<file path="src/rtl/fetch_pkg.sv">
// Shared types and constants for the instruction fetch stage.
package fetch_pkg;
  localparam int PC_WIDTH   = 32;
  localparam int INST_WIDTH = 32;
  localparam logic [PC_WIDTH-1:0] RESET_PC_DEFAULT = 32'h0000_0000;

  typedef enum logic [1:0] {
    S_REQ,
    S_WAIT,
    S_HOLD
  } fetch_state_t;

  function automatic logic [PC_WIDTH-1:0] align_word(input logic [PC_WIDTH-1:0] pc);
    return {pc[PC_WIDTH-1:2], 2'b00};
  endfunction
endpackage

</file>
<file path="src/rtl/fetch_hold_buffer.sv">
// Single-entry parking register for a fetched instruction that arrived while
// decode was stalled and the F/D slot was still occupied.
module fetch_hold_buffer
  import fetch_pkg::*;
(
  input  logic                  clock,
  input  logic                  reset,
  input  logic                  load_i,
  input  logic                  clear_i,
  input  logic [PC_WIDTH-1:0]   pc_i,
  input  logic [INST_WIDTH-1:0] inst_i,
  output logic [PC_WIDTH-1:0]   pc_o,
  output logic [INST_WIDTH-1:0] inst_o,
  output logic                  valid_o
);
  logic [PC_WIDTH-1:0]   pc_q;
  logic [INST_WIDTH-1:0] inst_q;
  logic                  valid_q;

  always_ff @(posedge clock) begin
    if (!reset) begin
      pc_q    <= '0;
      inst_q  <= '0;
      valid_q <= 1'b0;
    end else if (clear_i) begin
      valid_q <= 1'b0;
    end else if (load_i) begin
      pc_q    <= pc_i;
      inst_q  <= inst_i;
      valid_q <= 1'b1;
    end
  end

  assign pc_o    = pc_q;
  assign inst_o  = inst_q;
  assign valid_o = valid_q;
endmodule

</file>
<file path="src/rtl/instruction_fetch_unit.sv">
// Fetch stage: owns the PC, keeps one imem request in flight and feeds the
// F/D register, honouring decode stalls and execute-stage redirects.
module instruction_fetch_unit
  import fetch_pkg::*;
#(
  parameter logic [PC_WIDTH-1:0] RESET_PC = RESET_PC_DEFAULT,
  parameter logic [PC_WIDTH-1:0] PC_STEP  = 32'd4
) (
  input  logic                  clock,
  input  logic                  reset,
  output logic                  imemReqValid,
  input  logic                  imemReqReady,
  output logic [PC_WIDTH-1:0]   imemReqAddr,
  input  logic                  imemRespValid,
  input  logic [INST_WIDTH-1:0] imemRespData,
  input  logic                  redirectValid,
  input  logic [PC_WIDTH-1:0]   redirectPc,
  input  logic                  stall,
  output logic [PC_WIDTH-1:0]   pcOut,
  output logic [INST_WIDTH-1:0] instOut,
  output logic                  validOut
);
  fetch_state_t          state_q, state_d;
  logic [PC_WIDTH-1:0]   fetch_pc_q, fetch_pc_d;
  logic [PC_WIDTH-1:0]   req_pc_q, req_pc_d;
  logic                  discard_q, discard_d;
  logic [PC_WIDTH-1:0]   pc_out_q, pc_out_d;
  logic [INST_WIDTH-1:0] inst_out_q, inst_out_d;
  logic                  valid_out_q, valid_out_d;

  logic                  hold_load, hold_clear, hold_valid;
  logic [PC_WIDTH-1:0]   hold_pc;
  logic [INST_WIDTH-1:0] hold_inst;
  logic                  handshake, slot_free;

  fetch_hold_buffer u_hold (
    .clock   (clock),
    .reset   (reset),
    .load_i  (hold_load),
    .clear_i (hold_clear),
    .pc_i    (req_pc_q),
    .inst_i  (imemRespData),
    .pc_o    (hold_pc),
    .inst_o  (hold_inst),
    .valid_o (hold_valid)
  );

  // Request valid is a pure function of state so it never combinationally
  // depends on the memory's ready.
  assign imemReqValid = (state_q == S_REQ) && reset;
  assign imemReqAddr  = fetch_pc_q;
  assign handshake    = imemReqValid && imemReqReady;
  assign slot_free    = !valid_out_q || !stall;

  always_comb begin
    state_d     = state_q;
    fetch_pc_d  = fetch_pc_q;
    req_pc_d    = req_pc_q;
    discard_d   = discard_q;
    pc_out_d    = pc_out_q;
    inst_out_d  = inst_out_q;
    valid_out_d = valid_out_q && stall;
    hold_load   = 1'b0;
    hold_clear  = 1'b0;

    if (redirectValid) begin
      // Flush wins over stall; anything already in flight becomes stale.
      fetch_pc_d  = align_word(redirectPc);
      valid_out_d = 1'b0;
      hold_clear  = 1'b1;
      case (state_q)
        S_REQ: begin
          if (handshake) begin
            req_pc_d  = fetch_pc_q;
            state_d   = S_WAIT;
            discard_d = 1'b1;
          end
        end
        S_WAIT: begin
          if (imemRespValid) begin
            state_d   = S_REQ;
            discard_d = 1'b0;
          end else begin
            discard_d = 1'b1;
          end
        end
        default: state_d = S_REQ;
      endcase
    end else begin
      case (state_q)
        S_REQ: begin
          if (handshake) begin
            req_pc_d   = fetch_pc_q;
            fetch_pc_d = fetch_pc_q + PC_STEP;
            state_d    = S_WAIT;
          end
        end
        S_WAIT: begin
          if (imemRespValid) begin
            if (discard_q) begin
              discard_d = 1'b0;
              state_d   = S_REQ;
            end else if (slot_free) begin
              pc_out_d    = req_pc_q;
              inst_out_d  = imemRespData;
              valid_out_d = 1'b1;
              state_d     = S_REQ;
            end else begin
              hold_load = 1'b1;
              state_d   = S_HOLD;
            end
          end
        end
        default: begin
          if (!stall) begin
            pc_out_d    = hold_pc;
            inst_out_d  = hold_inst;
            valid_out_d = hold_valid;
            hold_clear  = 1'b1;
            state_d     = S_REQ;
          end
        end
      endcase
    end
  end

  always_ff @(posedge clock) begin
    if (!reset) begin
      state_q     <= S_REQ;
      fetch_pc_q  <= RESET_PC;
      req_pc_q    <= '0;
      discard_q   <= 1'b0;
      pc_out_q    <= '0;
      inst_out_q  <= '0;
      valid_out_q <= 1'b0;
    end else begin
      state_q     <= state_d;
      fetch_pc_q  <= fetch_pc_d;
      req_pc_q    <= req_pc_d;
      discard_q   <= discard_d;
      pc_out_q    <= pc_out_d;
      inst_out_q  <= inst_out_d;
      valid_out_q <= valid_out_d;
    end
  end

  assign pcOut    = pc_out_q;
  assign instOut  = inst_out_q;
  assign validOut = valid_out_q;
endmodule

</file>
<file path="config.mk">
export PLATFORM = asap7
export DESIGN_NAME = instruction_fetch_unit
export DESIGN_NICKNAME = d
export VERILOG_FILES = /design/src/rtl/fetch_pkg.sv /design/src/rtl/fetch_hold_buffer.sv /design/src/rtl/instruction_fetch_unit.sv
export SDC_FILE = /design/constraint.sdc
export NUM_CORES = 1
export LEC_CHECK = 0
export BUFFER_PORTS_ARGS = -buffer_cell BUFx2_ASAP7_75t_R
export CAP_MARGIN = 30
export CORE_MARGIN = 1
export CORE_UTILIZATION = 38
export CORNER = BC
export DETAILED_ROUTE_END_ITERATION = 8
export GPL_TIMING_DRIVEN = 0
export MAX_ROUTING_LAYER = M5
export PLACE_DENSITY_LB_ADDON = 0.2
export SYNTH_ARGS = -nofsm -noshare
export SYNTH_HDL_FRONTEND = slang
export SYNTH_SLANG_ARGS = --single-unit
</file>
<file path="constraint.sdc">
# times in ps, capacitances in fF
create_clock -name clock -period 240 [get_ports clock]
set_input_delay 12 -clock clock [delete_from_list [all_inputs] [get_ports clock]]
set_output_delay 12 -clock clock [all_outputs]
set_load 2 [all_outputs]
</file>
# [Word level (Yosys, flattened, before mapping)]
# Cells that the tools add are included.
# Widths: inputs -> output; s select.
[totals] romBits=0 in_bits=70 ramBits=0 latchBits=0 regBits=197 elab_cells=85 n_memories=0
[classes] eq_ne=7 multipliers=0 n_div=0 n_mux=41 add_sub_neg=1 bitwise=4 shift=0 order_cmp=0 n_reduce_logical=21
[op_table] operator="$mux 32" count=11
[op_table] operator="$pmux 32 s2" count=2
[op_table] operator="$add 32x3->32 const B" count=1
[op_table] operator="$mux 1" count=17
[op_table] operator="$mux 2" count=7
[op_table] operator="$reduce_bool 2->1" count=5
[op_table] operator="$pmux 2 s2" count=2
[op_table] operator="$reduce_and 2->1" count=4
[op_table] operator="$ne 2x2->1 const B" count=3
[op_table] operator="$reduce_and 6->1" count=1
[op_table] operator="$reduce_or 2->1" count=3
[op_table] operator="$ne 4x2->1 const B" count=1
[op_table] operator="$not 1->1" count=4
[op_table] operator="$pmux 1 s2" count=2
[op_table] operator="$reduce_and 4->1" count=1
[op_table] operator="$logic_and 1x1->1" count=3
[op_table] operator="$ne 3x3->1 const B" count=1
[op_table] operator="$eq 2x1->1 const B" count=1
[op_table] operator="$logic_not 1->1" count=2
[op_table] operator="$logic_not 2->1" count=1
[op_table] operator="$ne 2x1->1 const B" count=1
[op_table] operator="$logic_or 1x1->1" count=1

# [Logic depth before layout (Yosys ltp)]
# Gate-level depths: netlist of run 1.
[depth] word_depth=8 depth_mapped=7

# [Hierarchy]
# From an unflattened synthesis of run 1, not the netlist that was laid out.
[unflattened] cells_unflattened=1129 hier_area_um2=137.139
[modules_own_cells] mod="instruction_fetch_unit" n_inst=1 area_each_um2=98.954 cells_each=840
[modules_own_cells] mod="fetch_hold_buffer" n_inst=1 area_each_um2=38.185 cells_each=289

# [Worst setup path after synthesis of run 1]
# Ideal clock, no wire load.
[synth_timing] kind="register to register" startpoint="reg fetch_pc_q[8] (netlist: imemReqAddr[8])" endpoint="reg fetch_pc_q[21] (netlist: imemReqAddr[21])" setup_time_ps=15.4 t_arrival_ps=200.0 period_less_slack_ps=215.3 setup_slack_ps=24.7 path_buffers=1 path_stages_with_launch=7 required_ps=224.6 cell_sequence="DFFHQNx1 > OR4x1 > OR4x1 > BUFx2 > OR5x1 > NAND2x1 > AO32x1"
[synth_between] elab_chain_len=4
[synth_rtl] element="from (decl)" line_no="instruction_fetch_unit.sv:24" text="logic [PC_WIDTH-1:0] fetch_pc_q, fetch_pc_d;"
[synth_rtl] element="from (signal assigned)" line_no="instruction_fetch_unit.sv:138" text="fetch_pc_q <= fetch_pc_d;"
[synth_rtl] element="$add 32x3->32" line_no="instruction_fetch_unit.sv:94" text="fetch_pc_d = fetch_pc_q + PC_STEP;"
[synth_rtl] element="$mux 32" line_no="instruction_fetch_unit.sv:92" text="if (handshake) begin"
[synth_rtl] element="$mux 32" line_no="instruction_fetch_unit.sv:90" text="case (state_q)"
[synth_rtl] element="$mux 32" line_no="instruction_fetch_unit.sv:66" text="if (redirectValid) begin"
# Every way passes these cells. The select of a mux whose other input is x is not followed.
# A chain may end at the register's enable or synchronous reset.

# [Final worst setup path of run 1]
[layout_timing] startpoint="reg fetch_pc_q[4] (netlist: imemReqAddr[4])" endpoint="reg fetch_pc_q[31] (netlist: imemReqAddr[31])"
# Same word-level chain as after synthesis.

==> flow_metrics.py, run 1 <==
metrics = {
    "run_status": {
        "outcome": "completed",
    },
    "critical_path": {
        "arrival_ps": 292,
        "crit_start": "imemReqAddr[4]",
        "crit_slowest_cell": "DFFHQNx1",
        "path_max_fanout": 10,
        "timing.critical_path.mode_cell": "OR5x1",
        "worst_setup_path_end_kind": "register",
        "max_stage_delay_ps": 54,
        "required_ps": 301,
        "r2r-start": "imemReqAddr[4]",
        "crit_chain": "OR5x1, BUFx6f, OR5x1, OR3x1, XNOR2x1, AO32x1",
        "cp-start-kind": "register",
        "critical_path_class": "reg2reg",
    },
    "clock_network": {
        "clockBufferDepth": 2,
        "cts_tree": "built",
        "cts_setup_buffers": 0,
        "cts_buffers": 17,
        "clk_latency_ps": 64,
        "ctsRootBufferMaster": "BUFx4",
        "cts.sink_count": 189,
        "htree_levels": 4,
        "path_clk_slew_ps": 15,
    },
    "sta": {
        "slew_violations": 0,
        "worst_slack_ps": 9.633,
        "timing.fmax_mhz": 4341,
        "clock_skew_ps": 4.129,
        "rsz0062_at_grt": "false",
        "period_share_pct": 95.99,
        "worstMarginPinSlew_ps": 61.44,
        "slew-limit-headroom_pct": 80.80,
        "finalSetupViolCount": 0,
        "setup_tns_ps": 0,
        "finalHoldViolations": 0,
        "fin_crit_ps": 230.4,
    },
    "synth": {
        "yosys_warnings": 1,
        "synth-seq-area-share_pct": 42.25,
        "syn_inst": 1035,
        "syn_area_sq_um": 130.4,
        "ys_types": 30,
        "synthTopCellsByArea": "DFFHQNx1 (42%), OA211x2 (14%), NAND2x1 (13%)",
        "ys_async_sr_fraction_pct": 0,
        "ys_ff_latch": 189,
        "yosys-top-cells-count": "DFFHQNx1 (189), NAND2x1 (189), OA211x2 (160)",
        "syn_avg_cell_area_sq_um": 0.1260,
        "yosysTopAreaCellShare_pct": 42.25,
        "yosys.area.top_type": "DFFHQNx1",
        "synth-main-ff-cell": "DFFHQNx1",
    },
    "floorplan": {
        "core_sq_um": 339.1,
        "num_rows": 68,
        "die_x_um": 20.53,
        "dieArea_sq_um": 421.3,
        "ioPinCount": 168,
        "start_util_pct": 38.47,
        "die_height_um": 20.53,
    },
    "routing": {
        "vias_per_cell": 6.741,
        "num_vias": 10475,
        "first_iter_violations": 262,
        "ant_nets": 0,
        "firstDrtPassIters": 4,
        "wl_m3_mm": 1.455,
        "m4_length_um": 195,
        "drc": 0,
        "drt-total-wl_mm": 3.138,
        "wl_per_cell_um": 2.019,
        "routed.top_layer": "M5",
        "wirelength_m2_mm": 1.399,
    },
    "cells_and_area": {
        "diodes": 0,
        "area_growth_pct": 27.48,
        "finalInstanceArea_sq_um": 166.3,
        "drive_gt1_share_pct": 50.00,
        "finalNetCount": 1475,
    },
    "power_and_ir_drop": {
        "comb_power_share_pct": 13.6,
        "clkPwrFrac_pct": 41.5,
        "p_switching_w": 0.0006648,
        "swShare_pct": 23.65,
        "powerDensity_nw_per_um2": 16900,
        "p_leak_nw": 108.8,
        "p_int_w": 0.002146,
        "p_total_w": 0.002810,
        "ir_worst_vdd_mv": 6.222,
        "seq_power_share_pct": 44.9,
    },
    "global_route": {
        "grt_pass1_wl_mm": 4.945,
        "overflow": 0,
        "grt_pass1_vias": 9787,
        "grt_max_degree": 17,
        "grt_use_total_pct": 11.66,
    },
    "placement": {
        "dpl_worst_slack_ps": 2.478,
        "portBuffers": 160,
        "placed_cell_area_sq_um": 146.2,
        "finalWeightedCongestion": 0.5906,
        "dp_hpwl_mm": 2.263,
    },
    "min_path": {
        "hp-class": "in2reg",
        "holdCritStartpoint": "redirectValid",
    },
    "job": {
        "max_cap_violations": 0,
    },
}
-- cell usage in the layout (no fill, tap or decap), types with 2 or more instances in the layout --
| cell | Yosys | routed |
|---|---|---|
| AND2x2 | 15 | 15 |
| AND3x1 | 11 | 11 |
| AO21x1 | 43 | 43 |
| AO221x1 | 4 | 4 |
| AO22x1 | 14 | 14 |
| AO32x1 | 16 | 16 |
| AOI21x1 | 2 | 2 |
| BUFx10 | 0 | 16 |
| BUFx2 | 93 | 442 |
| BUFx24 | 0 | 4 |
| BUFx4f | 0 | 5 |
| BUFx6f | 2 | 2 |
| DFFHQNx1 | 189 | 189 |
| INVx1 | 130 | 130 |
| INVx5 | 0 | 2 |
| NAND2x1 | 189 | 189 |
| NOR2x1 | 53 | 53 |
| NOR3x1 | 2 | 2 |
| OA211x2 | 160 | 160 |
| OA21x2 | 34 | 34 |
| OAI21x1 | 5 | 5 |
| OR2x2 | 15 | 15 |
| OR3x1 | 20 | 20 |
| OR3x2 | 2 | 2 |
| OR4x1 | 13 | 13 |
| OR5x1 | 7 | 7 |
| TIELOx1 | 1 | 4 |
| XNOR2x1 | 5 | 5 |
| XNOR2x2 | 5 | 5 |
-- power groups by stage --
stage / Combinational (W) / Sequential [W] / Clock, W
2_1_floorplan: 0.000230 / 0.00130 / 0
3_3_place_gp: 0.000317 / 0.00130 / 0
3_5_place_dp: 0.000317 / 0.00130 / 0
4_1_cts: 0.000382 / 0.00126 / 0.00117
5_1_grt: 0.000401 / 0.00126 / 0.00121
6_report: 0.000382 / 0.00126 / 0.00117
-- state kept, by name (all words and copies together), names as in the netlist --
| name | count |
|---|---|
| u_hold.inst_o | 32 |
| u_hold.pc_o | 30 |
| state_q | 2 |
| validOut | 1 |
| req_pc_q | 30 |
| instOut | 32 |
| u_hold.valid_o | 1 |
| pcOut | 30 |
| imemReqAddr | 30 |
| discard_q | 1 |
-- through the flow --
| stage | hold WS (ps) | utilization [%] | std cells |
|---|---|---|---|
| final | 3.273 | 49.04 | 1554 |
| after global routing | 1.141 | 49.04 | 1554 |
| after CTS | 0.4160 | 49.03 | 1554 |
| after detailed placement | 35.74 | 43.12 | 1334 |
| after global placement | 35.72 | 43.12 | 1334 |
| after floorplan | 23.08 | - | 1038 |
-- logic make-up (layout without fill, tap and decap cells) --
logic type	after synthesis	count (layout)	synth area share, %
other	1	4	0.03353
buffers and inverters	225	605	9.781
xor gates and xnor gates	10	10	1.285
AOI/OAI and AO/OA	279	279	23.90
DFF	189	189	42.25
and+or+nand+nor	331	331	22.75
-- worst paths after layout --
check / end / slack, ps / depth (start not counted)
min reg2reg: u_hold.valid_o / 46 / 2
max: imemReqAddr[31] / 10 / 6
min: validOut / 3 / 4
max reg2reg: imemReqAddr[31] / 10 / 6
-- per-layer routing --
metal  vias up  track usage (%)
M7           -                -
M6           0                -
M5           0            2.249
M4         101            1.994
M3         504            17.36
M2        5669            22.10
M1        4201                -
-- worst max-delay path: cells and delay by family (launching register included) --
family,cells,cell delay [ps]
flops,1,54
simple gates,3,111
buf+inv,1,19
xor+xnor,1,16
compound gates,1,24
-- repair_timing --
action	4_1_cts	5_1_grt
hold endpoints to repair	99	0
setup endpoints to repair	0	22
resized for setup	0	1
hold buffers	188	0
-- layout make-up --
type	instances	area, sq um
Clock inverter	3	0.2770
Fill cell	1825	172.8
Multi-Input combinational cell	620	62.52
Buffer	95	7.086
Inverter	130	5.686
Timing Repair Buffer	348	25.37
Clock buffer	29	6.080
Sequential cell	189	55.11
Tap cell	136	3.966
Tie cell	4	0.1750
Note: power is estimated with default switching activity, not from simulation.
==> run 2, diff against run 1 <==
Settings changed: SYNTH_HIERARCHICAL set to 1, SYNTH_MINIMUM_KEEP_SIZE set to 0.
Clock period 240 ps to 290 ps, I/O delays scaled along.
==> flow_metrics.py, run 2 <==
metrics = {
    "run_status": {
        "outcome": "completed",
    },
    "floorplan": {
        "die_x_um": 21.00,
        "num_rows": 70,
        "die_height_um": 21.00,
        "core_sq_um": 358.2,
        "start_util_pct": 38.28,
        "dieArea_sq_um": 440.9,
        "ioPinCount": 168,
    },
    "clock_network": {
        "cts_tree": "built",
        "clockBufferDepth": 2,
        "cts_buffers": 17,
        "cts_resized": 0,
        "cts_setup_buffers": 0,
        "path_clk_slew_ps": 15,
        "htree_levels": 4,
        "clk_latency_ps": 65,
        "ctsRootBufferMaster": "BUFx4",
        "cts.sink_count": 193,
    },
    "placement": {
        "portBuffers": 162,
        "dp_hpwl_mm": 2.556,
        "dpl_worst_slack_ps": 65.29,
        "finalWeightedCongestion": 0.5993,
    },
    "cells_and_area": {
        "diodes": 0,
        "area_growth_pct": 25.51,
        "fillCellCount": 1944,
        "drive_gt1_share_pct": 48.96,
        "most-common-layout-cells": "BUFx2 (417), INVx1 (201), DFFHQNx1 (193)",
        "finalNetCount": 1555,
        "layout.cells.most_common": "BUFx2",
    },
    "critical_path": {
        "required_ps": 351,
        "worst_setup_path_end_kind": "register",
        "arrival_ps": 293,
        "cp-start-kind": "register",
        "path_max_fanout": 10,
        "critical_path_class": "reg2reg",
    },
    "sta": {
        "rsz0062_at_grt": "false",
        "timing.fmax_mhz": 4305,
        "period_share_pct": 80.10,
        "setup_tns_ps": 0,
        "slew-limit-headroom_pct": 65.01,
        "whs_ps": 4.397,
        "worst_slack_ps": 57.70,
        "fin_crit_ps": 232.3,
        "finalSetupViolCount": 0,
        "slew_violations": 0,
        "clock_skew_ps": 4.248,
        "finalHoldViolations": 0,
        "worstMarginPinSlew_ps": 112.0,
    },
    "routing": {
        "ant_nets": 0,
        "vias_per_cell": 6.870,
        "first_iter_violations": 288,
        "drt-total-wl_mm": 3.484,
        "num_vias": 11247,
        "wl_per_cell_um": 2.128,
        "firstDrtPassIters": 4,
        "drc": 0,
    },
    "synth": {
        "yosys-top-cells-count": "INVx1 (201), DFFHQNx1 (193), OA211x2 (163)",
        "synthAdderAreaFrac_pct": 0,
        "synthTopCellsByArea": "DFFHQNx1 (41%), OA211x2 (14%), OR3x1 (7.0%)",
        "synth.most_common_cell": "INVx1",
        "synth-seq-area-share_pct": 41.04,
        "yosys.area_share.simple_pct": 21.59,
        "synth-compound-area-share_pct": 23.46,
        "yosysTopAreaCellShare_pct": 41.04,
        "ys_ff_latch": 193,
        "syn_area_sq_um": 137.1,
        "yosys.area.top_type": "DFFHQNx1",
        "syn_inst": 1129,
        "yosys_warnings": 33,
        "synth_comb_area_leader": "compound AO/OA/AOI/OAI gates",
        "syn_avg_cell_area_sq_um": 0.1215,
        "synth-main-ff-cell": "DFFHQNx1",
        "ys_async_sr_fraction_pct": 0,
        "ys_types": 34,
        "synth_xor_area_share_pct": 1.095,
    },
    "power_and_ir_drop": {
        "comb_power_share_pct": 13.7,
        "seq_power_share_pct": 45.3,
        "p_total_w": 0.002344,
        "p_switching_w": 0.0005719,
        "p_leak_nw": 119.2,
        "powerDensity_nw_per_um2": 13620,
        "clkPwrFrac_pct": 41.0,
        "ir_worst_vdd_mv": 5.259,
        "swShare_pct": 24.40,
        "p_int_w": 0.001772,
    },
    "global_route": {
        "grt_pass1_vias": 10353,
        "overflow": 0,
        "grt_use_total_pct": 12.52,
        "grt_pass1_wl_mm": 5.342,
        "grt_max_degree": 17,
    },
    "job": {
        "max_cap_violations": 0,
    },
    "min_path": {
        "hp-class": "in2reg",
    },
}
-- run 2: changes by cell type after synthesis, sizes merged, moves of 7 or more --
cell and delta:
BUF +7, OR3 +88, AND3 +66, INV +73, AO21 +32, NAND2 -181
OA21 -22, OR2 +55, NOR2 -33
-- run 2: logic make-up after synthesis --
logic type	count (synthesis)
AND/OR/NAND/NOR	329
buffers and inverters	305
XOR/XNOR	9
other	1
AO/OA/AOI/OAI	292
flip-flops	193
-- run 2: layer usage --
metal | wire length, um | global-route usage [%] | vias to the layer above
M2 | 1479 | 23.70 | 5936
M4 | 310 | 2.181 | 88
M7 | 0 | - | -
M6 | 0 | - | 0
M5 | 82 | 2.179 | 0
M1 | - | - | 4559
M3 | 1611 | 18.77 | 664
-- run 2: power by group through the flow --
stage / clock network (W) / registers [W] / logic [W]
after floorplan: 0 / 0.00109 / 0.000193
after CTS: 0.000973 / 0.00106 / 0.000321
after detailed placement: 0 / 0.00109 / 0.000269
final: 0.000962 / 0.00106 / 0.000321
after global routing: 0.00100 / 0.00106 / 0.000337
after global placement: 0 / 0.00109 / 0.000269
-- run 2: critical path: stages, from the launching register on --
cell	delay [ps]
DFFHQNx1	35
BUFx2	22
NAND3x1	31
INVx2	13
NAND2x1	27
BUFx3	29
BUFx3	24
OAI21x1	7
AO32x1	23
BUFx2	13
-- run 2: final timing paths --
path                             startpoint             end  slack (ps)  cells past startpoint
worst min-delay path                  reset  u_hold/valid_o           4                      3
worst min register to register  instOut[10]     instOut[10]          51                      2
worst max register to register   state_q[1]  imemReqAddr[7]          58                      9
worst max-delay path             state_q[1]  imemReqAddr[7]          58                      9
-- run 2: layout make-up --
class                      count  area [sq um]  share of cell area (%)
buffer                       102         8.588                   4.989
clock buffer                  25         5.613                   3.261
clock inverter                 6        0.8019                  0.4659
inverter                     203         8.938                   5.193
multi-input combinational    630         63.29                   36.77
sequential                   193         56.28                   32.70
tap                          140         4.082                   2.372
tie                            4        0.1750                  0.1017
timing repair buffer         334         24.35                   14.15
-- run 2: repair_timing --
item	CTS	global route
endpoints found under the setup margin	0	0
hold buffers	172	0
hold endpoints to repair	81	0
-- run 2: per-stage QoR --
stage	instances	area, sq um	util (%)
after global placement	1434	153.2	42.76
after detailed placement	1434	153.2	42.76
after floorplan	1132	137.3	-
final	1637	172.1	48.05
after global routing	1637	172.1	48.05
after CTS	1637	172.1	48.05
==> run 3, diff against run 2 <==
Clock period 290 ps to 220 ps, I/O delays scaled along.
==> flow_metrics.py, run 3 (same netlist as run 2, synthesis figures left out) <==
metrics = {
    "run_status": {
        "outcome": "completed",
    },
    "sta": {
        "slew-limit-headroom_pct": 84.40,
        "finalSetupViolCount": 0,
        "rsz0062_at_grt": "false",
        "clock_skew_ps": 4.574,
        "period_share_pct": 98.18,
        "slew_violations": 0,
        "timing.fmax_mhz": 4629,
        "worstMarginPinSlew_ps": 49.93,
        "fin_crit_ps": 216.0,
        "finalHoldViolations": 0,
        "setup_tns_ps": 0,
        "worst_slack_ps": 3.993,
    },
    "critical_path": {
        "timing.critical_path.mode_cell": "OR4x1",
        "cp-start-kind": "register",
        "required_ps": 276,
        "critPathBufInv": 0,
        "crit_cells": 5,
        "critPathCapture": "imemReqAddr[25]",
        "r2r_slack_ps": 4,
        "crit_family": "simple AND/OR/NAND/NOR gates",
        "worst_setup_path_end_kind": "register",
        "crit_chain": "OR5x1, OR4x1, OR4x1, NAND3x1, AND3x2",
        "arrival_ps": 272,
        "critical_path_class": "reg2reg",
        "rr_endpoint": "imemReqAddr[25]",
        "crit_start": "imemReqAddr[4]",
        "r2r-start": "imemReqAddr[4]",
        "crit_slowest_cell": "DFFHQNx2",
        "max_stage_delay_ps": 51,
        "path_max_fanout": 6,
        "ff2ff_path_depth": 5,
    },
    "clock_network": {
        "ctsRootBufferMaster": "BUFx4",
        "path_clk_slew_ps": 16,
        "clockBufferDepth": 2,
        "clk_latency_ps": 65,
        "cts.sink_count": 193,
        "htree_levels": 4,
        "cts_tree": "built",
        "cts_buffers": 17,
    },
    "global_route": {
        "grt_use_total_pct": 12.59,
        "overflow": 0,
        "grt_pass1_vias": 10381,
        "grt_max_degree": 17,
        "grt_pass1_wl_mm": 5.371,
    },
    "power_and_ir_drop": {
        "ir_worst_vdd_mv": 6.930,
        "p_leak_nw": 120.5,
        "p_total_w": 0.003098,
        "powerDensity_nw_per_um2": 17840,
    },
    "placement": {
        "portBuffers": 162,
        "finalWeightedCongestion": 0.5993,
        "dpl_worst_slack_ps": -4.714,
        "dp_hpwl_mm": 2.556,
    },
    "routing": {
        "wl_per_cell_um": 2.132,
        "firstDrtPassIters": 4,
        "num_vias": 11422,
        "vias_per_cell": 6.910,
        "wirelength_m2_mm": 1.507,
        "drc": 0,
        "drt-total-wl_mm": 3.524,
        "wl_m3_mm": 1.622,
        "ant_nets": 0,
        "first_iter_violations": 309,
        "m4_length_um": 308,
    },
    "floorplan": {
        "die_x_um": 21.00,
        "dieArea_sq_um": 440.9,
        "start_util_pct": 38.28,
        "num_rows": 70,
        "ioPinCount": 168,
        "core_sq_um": 358.2,
        "die_height_um": 21.00,
    },
    "min_path": {
        "holdPathStages": 3,
        "hp-class": "in2reg",
    },
    "cells_and_area": {
        "drive_gt1_share_pct": 49.77,
        "fillCellCount": 1949,
        "area_growth_pct": 26.59,
        "diodes": 0,
        "most-common-layout-cells": "BUFx2 (428), INVx1 (200), DFFHQNx1 (192)",
        "layout.cells.most_common": "BUFx2",
        "fin_util_pct": 48.46,
        "finalNetCount": 1571,
    },
    "job": {
        "max_cap_violations": 0,
    },
}
## run 3: through the flow
step           cell area [sq um]  hold slack (ps)  cells
3_5_place_dp               153.2            26.31   1434
5_1_grt                    173.6            1.752   1653
2_1_floorplan              137.3            13.63   1132
6_report                   173.6            3.577   1653
3_3_place_gp               153.2            26.19   1434
4_1_cts                    173.0           0.6074   1649
## run 3: cell type report
cell class / instances / area (sq um) / area share, %
flip-flops and latches: 193 / 56.29 / 32.43
multi-input cells: 630 / 63.44 / 36.54
clock buffers: 25 / 5.613 / 3.233
tie cells: 4 / 0.1750 / 0.1008
plain buffers: 102 / 8.602 / 4.955
repair buffers: 350 / 25.63 / 14.76
well taps: 140 / 4.082 / 2.352
clock inverters: 6 / 0.8019 / 0.4619
inverters: 203 / 8.967 / 5.165
## run 3: worst min-delay path, cell delays in order
cell and delay, ps:
BUFx2 18, BUFx2 23, OA211x2 28
## run 3: worst min path at each step
stage                    from               end  slack [ps]
2_1_floorplan  redirectPc[10]   imemReqAddr[10]          14
3_3_place_gp    redirectPc[7]    imemReqAddr[7]          26
3_5_place_dp    redirectPc[5]    imemReqAddr[5]          26
4_1_cts                 reset   imemReqAddr[10]         0.6
5_1_grt                 reset   u_hold/pc_o[19]           2
6_report                reset  u_hold/inst_o[2]           4
## run 3: power breakdown
group          switching [W]  internal (W)  leakage [nW]
combinational       0.000207      0.000222          82.9
clock               0.000525      0.000744          5.91
sequential         0.0000245       0.00137          31.7
total               0.000757       0.00234           120
## run 3: what timing repair did
item	4_1_cts	5_1_grt
endpoints found under the hold margin	91	0
hold buffers	184	0
pin swaps	0	4
resized for setup	1	5
endpoints found under the setup margin	58	128
setup buffers	0	4
## run 3: routing by layer
layer	part of all wire, %	vias up	track usage [%]
M1	-	4590	-
M4	8.7	84	2.297
M3	46	658	18.83
M7	0	-	-
M2	43	6090	23.75
M6	0	0	-
M5	2.4	0	2.235
